===== config.mk =====
export PLATFORM = ihp-sg13g2
export DESIGN_NAME = pong_match_ctrl
export DESIGN_NICKNAME = d
export VERILOG_FILES = /design/src/rtl/pong_pkg.sv /design/src/rtl/pong_tick_gen.sv /design/src/rtl/pong_match_ctrl.sv
export SDC_FILE = /design/constraint.sdc
export NUM_CORES = 1
export LEC_CHECK = 0
export BUFFER_PORTS_ARGS = -buffer_cell sg13g2_buf_2
export CAP_MARGIN = 10
export CORE_MARGIN = 20
export CORE_UTILIZATION = 60
export DETAILED_ROUTE_END_ITERATION = 6
export PLACE_DENSITY_LB_ADDON = 0.08
export REMOVE_ABC_BUFFERS = 1
export SYNTH_ARGS = -nofsm -noshare
export SYNTH_HDL_FRONTEND = slang
export SYNTH_SLANG_ARGS = --single-unit

===== constraint.sdc =====
create_clock -name clk -period 1.97 [get_ports clk]
set_input_delay 0.394 -clock clk [delete_from_list [all_inputs] [get_ports clk]]
set_output_delay 0.394 -clock clk [all_outputs]
set_load 0.05 [all_outputs]

===== src/rtl/pong_pkg.sv =====
// ---------------------------------------------------------------
// pong_pkg : shared codes for the pong match sequencer
// Rev 1.0
// ---------------------------------------------------------------
`default_nettype none

package pong_pkg;

  typedef enum logic [1:0] {
    ST_IDLE     = 2'd0,
    ST_SERVE    = 2'd1,
    ST_PLAY     = 2'd2,
    ST_GAMEOVER = 2'd3
  } fsm_e;

  localparam logic [1:0] GOAL_NONE    = 2'b00;
  localparam logic [1:0] GOAL_ILLEGAL = 2'b01;
  localparam logic [1:0] GOAL_RWALL   = 2'b10;
  localparam logic [1:0] GOAL_LWALL   = 2'b11;

  localparam logic [1:0] ADV_RAND  = 2'b00;
  localparam logic [1:0] ADV_RIGHT = 2'b10;
  localparam logic [1:0] ADV_LEFT  = 2'b11;

  localparam logic [1:0] WIN_NONE  = 2'b00;
  localparam logic [1:0] WIN_LEFT  = 2'b01;
  localparam logic [1:0] WIN_RIGHT = 2'b10;

  function automatic logic [3:0] sat_inc(input logic [3:0] s);
    return (s == 4'hF) ? 4'hF : s + 4'd1;
  endfunction

endpackage

`default_nettype wire


===== src/rtl/pong_tick_gen.sv =====
// ---------------------------------------------------------------
// pong_tick_gen : free-running divider, one-cycle tick at wrap
// Rev 1.0
// ---------------------------------------------------------------
`default_nettype none

module pong_tick_gen #(
  parameter int TICK_DIV = 220000
) (
  input  logic clk,
  input  logic rst,
  output logic tick
);

  localparam int CW = (TICK_DIV > 1) ? $clog2(TICK_DIV) : 1;
  localparam logic [CW-1:0] LAST = CW'(TICK_DIV - 1);

  logic [CW-1:0] cnt_q, cnt_d;

  always_comb begin
    tick  = (cnt_q == LAST);
    cnt_d = tick ? '0 : cnt_q + CW'(1);
  end

  always_ff @(posedge clk or posedge rst) begin
    if (rst) cnt_q <= '0;
    else     cnt_q <= cnt_d;
  end

endmodule

`default_nettype wire


===== src/rtl/pong_match_ctrl.sv =====
// ---------------------------------------------------------------
// pong_match_ctrl : serve timing, scoring and winner detection
// Rev 1.0
// ---------------------------------------------------------------
`default_nettype none

module pong_match_ctrl
  import pong_pkg::*;
#(
  parameter int TICK_DIV    = 220000,
  parameter int SERVE_TICKS = 250,
  parameter int WIN_SCORE   = 7
) (
  input  logic       clk,
  input  logic       rst,
  input  logic       start,
  input  logic [1:0] goal,
  output logic       state,
  output logic [1:0] adv,
  output logic [3:0] score_left,
  output logic [3:0] score_right,
  output logic [1:0] winner,
  output logic       serving,
  output logic [1:0] fsm
);

  localparam int SC_W = (SERVE_TICKS > 0) ? $clog2(SERVE_TICKS + 1) : 1;
  localparam logic [SC_W-1:0] SERVE_LOAD = SC_W'(SERVE_TICKS);
  localparam logic [3:0]      WIN_VAL    = 4'(WIN_SCORE);

  logic tick;

  pong_tick_gen #(.TICK_DIV(TICK_DIV)) u_tick (
    .clk  (clk),
    .rst  (rst),
    .tick (tick)
  );

  fsm_e            fsm_q, fsm_d;
  logic            sync1_q, sync1_d, sync2_q, sync2_d, sync3_q, sync3_d;
  logic [1:0]      g1_q, g1_d, g2_q, g2_d;
  logic [SC_W-1:0] serve_cnt_q, serve_cnt_d;
  logic [3:0]      score_l_q, score_l_d, score_r_q, score_r_d;
  logic [1:0]      adv_q, adv_d, winner_q, winner_d;
  logic [3:0]      inc_score;
  logic            start_evt, goal_evt;

  always_comb begin
    sync1_d     = start;
    sync2_d     = sync1_q;
    sync3_d     = sync2_q;
    g1_d        = goal;
    g2_d        = g1_q;
    fsm_d       = fsm_q;
    serve_cnt_d = serve_cnt_q;
    score_l_d   = score_l_q;
    score_r_d   = score_r_q;
    adv_d       = adv_q;
    winner_d    = winner_q;
    inc_score   = '0;

    start_evt = sync2_q & ~sync3_q;
    // Only the first cycle of a non-zero, legal code counts; 01 never does.
    goal_evt  = (g1_q != GOAL_NONE) && (g1_q != GOAL_ILLEGAL) &&
                (g2_q == GOAL_NONE) && (fsm_q == ST_PLAY);

    case (fsm_q)
      ST_IDLE: begin
        if (start_evt) begin
          fsm_d       = ST_SERVE;
          serve_cnt_d = SERVE_LOAD;
          adv_d       = ADV_RAND;
        end
      end
      ST_SERVE: begin
        if (tick) begin
          // <= 1 also covers a zero-length serve delay
          if (serve_cnt_q <= SC_W'(1)) fsm_d = ST_PLAY;
          else                         serve_cnt_d = serve_cnt_q - SC_W'(1);
        end
      end
      ST_PLAY: begin
        if (goal_evt) begin
          if (g1_q == GOAL_LWALL) begin
            inc_score = sat_inc(score_r_q);
            score_r_d = inc_score;
            adv_d     = ADV_LEFT;
          end else begin
            inc_score = sat_inc(score_l_q);
            score_l_d = inc_score;
            adv_d     = ADV_RIGHT;
          end
          if (inc_score == WIN_VAL) begin
            fsm_d    = ST_GAMEOVER;
            winner_d = (g1_q == GOAL_LWALL) ? WIN_RIGHT : WIN_LEFT;
          end else begin
            fsm_d       = ST_SERVE;
            serve_cnt_d = SERVE_LOAD;
          end
        end
      end
      ST_GAMEOVER: begin
        if (start_evt) begin
          fsm_d       = ST_SERVE;
          serve_cnt_d = SERVE_LOAD;
          score_l_d   = '0;
          score_r_d   = '0;
          winner_d    = WIN_NONE;
          adv_d       = ADV_RAND;
        end
      end
      default: fsm_d = ST_IDLE;
    endcase
  end

  always_ff @(posedge clk or posedge rst) begin
    if (rst) begin
      fsm_q       <= ST_IDLE;
      sync1_q     <= 1'b0;
      sync2_q     <= 1'b0;
      sync3_q     <= 1'b0;
      g1_q        <= GOAL_NONE;
      g2_q        <= GOAL_NONE;
      serve_cnt_q <= '0;
      score_l_q   <= '0;
      score_r_q   <= '0;
      adv_q       <= ADV_RAND;
      winner_q    <= WIN_NONE;
    end else begin
      fsm_q       <= fsm_d;
      sync1_q     <= sync1_d;
      sync2_q     <= sync2_d;
      sync3_q     <= sync3_d;
      g1_q        <= g1_d;
      g2_q        <= g2_d;
      serve_cnt_q <= serve_cnt_d;
      score_l_q   <= score_l_d;
      score_r_q   <= score_r_d;
      adv_q       <= adv_d;
      winner_q    <= winner_d;
    end
  end

  assign state       = (fsm_q == ST_PLAY);
  assign serving     = (fsm_q == ST_SERVE);
  assign fsm         = fsm_q;
  assign adv         = adv_q;
  assign score_left  = score_l_q;
  assign score_right = score_r_q;
  assign winner      = winner_q;

endmodule

`default_nettype wire


### After elaboration in Yosys (flattened, before gate mapping)

Index checks and enable logic that the tools add are counted.

| word-level totals | value |
|---|---|
| register bits after elaboration | 47 |
| input port bits | 5 |
| logic and storage cells | 86 |

| operators by class | value |
|---|---|
| add/subtract/negate cells | 4 |
| order comparisons | 1 |
| equal/unequal tests | 19 |
| mux-type cells | 33 |
| bitwise gates (word level) | 2 |
| reduce and logical (&&, ||, !) cells | 15 |

Operators with widths:

| kind | count |
|---|---|
| $mux 4 | 10 |
| $mux 8 | 5 |
| $pmux 8 s3 | 1 |
| $mux 2 | 10 |
| $add 18x1->18 const B | 1 |
| $eq 18x18->1 const B | 1 |
| $mux 18 | 1 |
| $pmux 4 s2 | 2 |
| $reduce_and 4->1 | 4 |
| $ne 2x1->1 const B | 7 |
| $add 4x1->4 const B | 2 |
| $eq 4x4->1 const B | 2 |
| $le 8x1->1 const B | 1 |
| $ne 2x2->1 const B | 4 |
| $pmux 2 s2 | 2 |
| $sub 8x1->8 const B | 1 |
| $eq 2x2->1 const B | 3 |
| $pmux 2 s3 | 1 |
| $reduce_bool 2->1 | 3 |
| $reduce_and 5->1 | 1 |
| $eq 4x3->1 const B | 1 |
| $logic_not 2->1 | 2 |
| $logic_and 1x1->1 | 3 |
| $reduce_and 3->1 | 1 |
| 5 further kinds | 5 |

### Longest topological paths before layout

| depth | value |
|---|---|
| depth in word-level cells | 10 |
| depth in mapped cells | 7 |

### Modules after synthesis

A second synthesis with hierarchy kept.

| second synthesis, totals | value |
|---|---|
| cells, all modules | 234 |
| area total of the unflattened synthesis | 4105.9 um2 |

By module, submodules not included:

| module | times used | cells each | area each (um2) | seq. area each (um2) |
|---|---|---|---|---|
| pong_match_ctrl | 1 | 147 | 2520.1 | 1420.7 |
| pong_tick_gen | 1 | 87 | 1585.8 | 881.8 |

### Worst setup path after synthesis

Ideal clock, no wire load.

| timing path | value |
|---|---|
| kind | flip-flop to flip-flop |
| from | reg fsm_q[1], in the netlist fsm[1] |
| to | reg score_r_q[2], in the netlist score_right[2] |
| library setup time | 116 ps |
| arrival time | 1352 ps |
| required time | 1854 ps |
| path slack | 502 ps |
| stages on the path, launching flop included | 8 |
| buffers on the path | 1 |
| period minus slack after synthesis | 1468 ps |
| cell sequence | dfrbpq_1 > nor2b_2 > buf_4 > nand3_1 > a22oi_1 > nand3_1 > mux2_1 > and2_1 |

| between the ends | value |
|---|---|
| longest elaborated chain between the ends | 4 |
| elaborated cells between the ends (all ways) | 9 |

Ends and longest elaborated chain:

| item | line | RTL |
|---|---|---|
| start, declared | pong_match_ctrl.sv:39 | `fsm_e fsm_q, fsm_d;` |
| start signal, assigned | pong_match_ctrl.sv:130 | `fsm_q <= fsm_d;` |
| $eq 2x2->1 (*) | n/a |  |
| named net state | pong_match_ctrl.sv:18 | `output logic state,` |
| $logic_and 1x1->1 | pong_match_ctrl.sv:65 | `(g2_q == GOAL_NONE) && (fsm_q == ST_PLAY);` |
| $ne 2x1->1 (no source line) | n/a |  |
| $reduce_and 4->1 (no source line) | n/a |  |
| end signal, assigned | pong_match_ctrl.sv:138 | `score_r_q <= score_r_d;` |
| end, declared | pong_match_ctrl.sv:43 | `logic [3:0] score_l_q, score_l_d, score_r_q, score_r_d;` |

The timed path passes the listed nets; every way through them passes the cells marked *.
A chain may end at the register's enable or synchronous reset.

### Worst setup path in the final report

| timing path | value |
|---|---|
| from | reg u_tick.cnt_q[0] |
| to | reg serve_cnt_q[7] |

| between the ends | value |
|---|---|
| longest elaborated chain between the ends | 3 |

Ends and longest elaborated chain:

| item | line | RTL |
|---|---|---|
| start, declared | pong_tick_gen.sv:18 | `logic [CW-1:0] cnt_q, cnt_d;` |
| start signal, assigned | pong_tick_gen.sv:27 | `else cnt_q <= cnt_d;` |
| $eq 18x18->1 | pong_tick_gen.sv:21 | `tick = (cnt_q == LAST);` |
| $ne 2x1->1 (no source line) | n/a |  |
| $reduce_and 5->1 (no source line) | n/a |  |
| end signal, assigned | pong_match_ctrl.sv:136 | `serve_cnt_q <= serve_cnt_d;` |
| end, declared | pong_match_ctrl.sv:42 | `logic [SC_W-1:0] serve_cnt_q, serve_cnt_d;` |

No other way between the ends.

==> results.cfg <==
[floorplan]
core.rowCount = 21
io_pins = 21
start_util = 0.6276
die_w_um = 122.8
die_h_um = 122.8
die-area_um2 = 15080
tapCellCount = 0
core_um2 = 6554

[grt]
grt_pass1_vias = 1769
track_usage = 0.06071
grt_first_pass_wirelength_um = 10410
grt-ovfl-total = 0
grt_max_degree = 9
antenna_found_initial = 0

[sta]
fin_crit_sh = 0.7667
rsz0062_at_grt = no
hold_viol_final = 0
worstMarginPinSlew_ns = 0.3540
fmax_mhz = 662.1
skew_ns = 0.005602
setup_viol = 0
hold-worst-slack_ns = 0.2051
slew_headroom = 0.8588
fin_tns_setup_ns = 0
slew_viol_final = 0
drv_fanout = 0
fin_crit_ns = 1.510

[final_layout]
fin_cells = 270
drive_gt1_frac = 0.1481
antennaDiodeCount = 0
ff_latch_area_um2 = 2302
num-fill-cells = 306
multi_input_area_um2 = 1706
fin_nets = 276
areaGrowthSynthToFinish_pct = 9.131

[routing]
vias_per_cell = 6.393
dr.pass1.iters = 4
vias = 1726
drt_iter0_drc = 82
routed_wl_um = 6423
wire_per_inst_um = 23.79
ant_nets = 0
drcViolationCount = 0

[logic_synthesis]
avgSynthCellArea_um2 = 17.81
ys_ff_latch = 47
syn_inst = 231
seq_area_frac_synth = 0.5598
syn_area_um2 = 4113
yosysWarnings = 1
synth_cell_types = 34
synth-main-ff-cell = dfrbpq_1

[pwr]
p_leak_nw = 153.2
power_density_nw_per_um2 = 601.1
vdd.ir_drop.worst_mv = 6.854

[cts]
clock_path_buffers = 2
numCtsBuffers = 9
htree_num_levels = 3
clock-sinks = 47
ctsRootBufferMaster = buf_4
cts.clk_slew.worst_paths_ns = 0.04
cts_tree = done
cts_setup_buffers = 0
cts_resized = 0
clk_latency_ns = 0.23
ctsHoldBuffers = 0

[placed_design]
place_congestion = 0.4910
hpwl_um = 4993
io_buffer_count = 20
place_inst = 260

[flow_run]
maxCapViolCount = 0

[setup_path]
cp_cell_sequence = and4_2 -> and2_2 -> nand3_1 -> a221oi_1 -> nand3b_1 -> a21o_1
arrival_ns = 1.62
worst_path_largest_cell_delay_ns = 0.31
crit_fanout = 5
crit_path_start_kind = register
cp_top_family = simple AND/OR/NAND/NOR gates
critPathKind = reg -> reg
critPathCaptureType = register
r2r_slack_ns = 0.46
crit_required_ns = 2.08
cp_slowest_cell = a221oi_1
worst-path-buf-inv = 0

[worst_hold_path]
hold_class = reg -> reg

[run_status]
status = complete, no violations
cells by family after synthesis:
| group | count (synthesis) | share of synthesized area |
|---|---|---|
| buffers and inverters | 17 | 0.02559 |
| AO/OA/AOI/OAI | 38 | 0.09260 |
| AND/OR/NAND/NOR | 111 | 0.2550 |
| XOR/XNOR | 14 | 0.04941 |
| flip-flops | 47 | 0.5598 |
| multiplexers | 4 | 0.01765 |
cell type report:
class / count / share of cell area
clock inverter: 1 / 0.001213
timing repair buffer: 31 / 0.05821
inverter: 15 / 0.01859
sequential: 47 / 0.5129
clock buffer: 9 / 0.02910
multi-input combinational: 167 / 0.3800
report_power, final:
part	internal, mW	switching, mW
Combinational	0.240	0.502
Sequential	1.48	0.108
Clock	0.169	0.195
cells in the final DEF, fill, tap and decap left out, types with 2 or more instances in the layout:
cell type  synthesis  layout
nand3b_1           2       2
a221oi_1           2       2
nor3_1             8       8
a22oi_1            4       4
dfrbpq_1          47      47
buf_2              0      20
nor4_1             5       5
and2_1             8       8
buf_1              1      11
nand4_1            4       4
nor2b_1            2       2
nand2b_1           7       7
a21oi_1           10      10
and4_1             4       4
inv_1             14      15
nand2_1           22      22
xnor2_1            5       5
a21o_1             5       5
or3_2              2       2
xor2_1             9       9
nor3_2             2       2
mux2_1             4       4
buf_4              1       9
and3_1             4       4
nand3_1           13      13
o21ai_1           17      17
nor2_1            21      21
cell usage after synthesis, types with 5 or more instances:
| master | number | area (um2) |
|---|---|---|
| xnor2_1 | 5 | 72.58 |
| inv_1 | 14 | 76.20 |
| xor2_1 | 9 | 130.6 |
| nor4_1 | 5 | 54.43 |
| nand3_1 | 13 | 117.9 |
| nor2_1 | 21 | 152.4 |
| nand2b_1 | 7 | 63.50 |
| o21ai_1 | 17 | 154.2 |
| nor3_1 | 8 | 72.58 |
| and2_1 | 8 | 72.58 |
| dfrbpq_1 | 47 | 2302 |
| nand2_1 | 22 | 159.7 |
| a21oi_1 | 10 | 90.72 |
| a21o_1 | 5 | 63.50 |
routing by layer:
metal,vias up,global-route usage,routed length [um]
Metal3,37,0.09275,2780
Metal2,769,0.1585,3479
Metal5,-,0,0
Metal4,0,0,164
Metal1,920,-,-
sequential cells by signal, indices dropped and copies added, names as in the netlist:
register	cells
u_tick.cnt_q	18
serve_cnt_q	8
score_left	4
score_right	4
adv	2
fsm	2
g1_q	2
g2_q	2
winner	2
sync1_q	1
sync2_q	1
sync3_q	1
stage by stage:
stage | setup WS [ns] | instance area (um2) | power, mW | util
2_1_floorplan | 0.3911 | 4091 | 2.126 | -
3_3_place_gp | 0.5597 | 4353 | 2.327 | 0.6642
3_5_place_dp | 0.4815 | 4353 | 2.351 | 0.6642
4_1_cts | 0.4666 | 4489 | 2.711 | 0.6849
5_1_grt | 0.3384 | 4489 | 2.812 | 0.6849
6_report | 0.4596 | 4489 | 2.698 | 0.6849
final timing paths:
check | cells past startpoint | endpoint | from
worst max-delay path | 6 | serve_cnt_q[7] | u_tick.cnt_q[0]
min in group asynchronous | 2 | g1_q[0] | rst
worst max register to register | 6 | serve_cnt_q[7] | u_tick.cnt_q[0]
worst min register to register | 0 | sync2_q | sync1_q
worst min-delay path | 0 | sync2_q | sync1_q
max in group asynchronous | 4 | adv[1] | rst
Note: power is estimated with default switching activity, not from simulation.
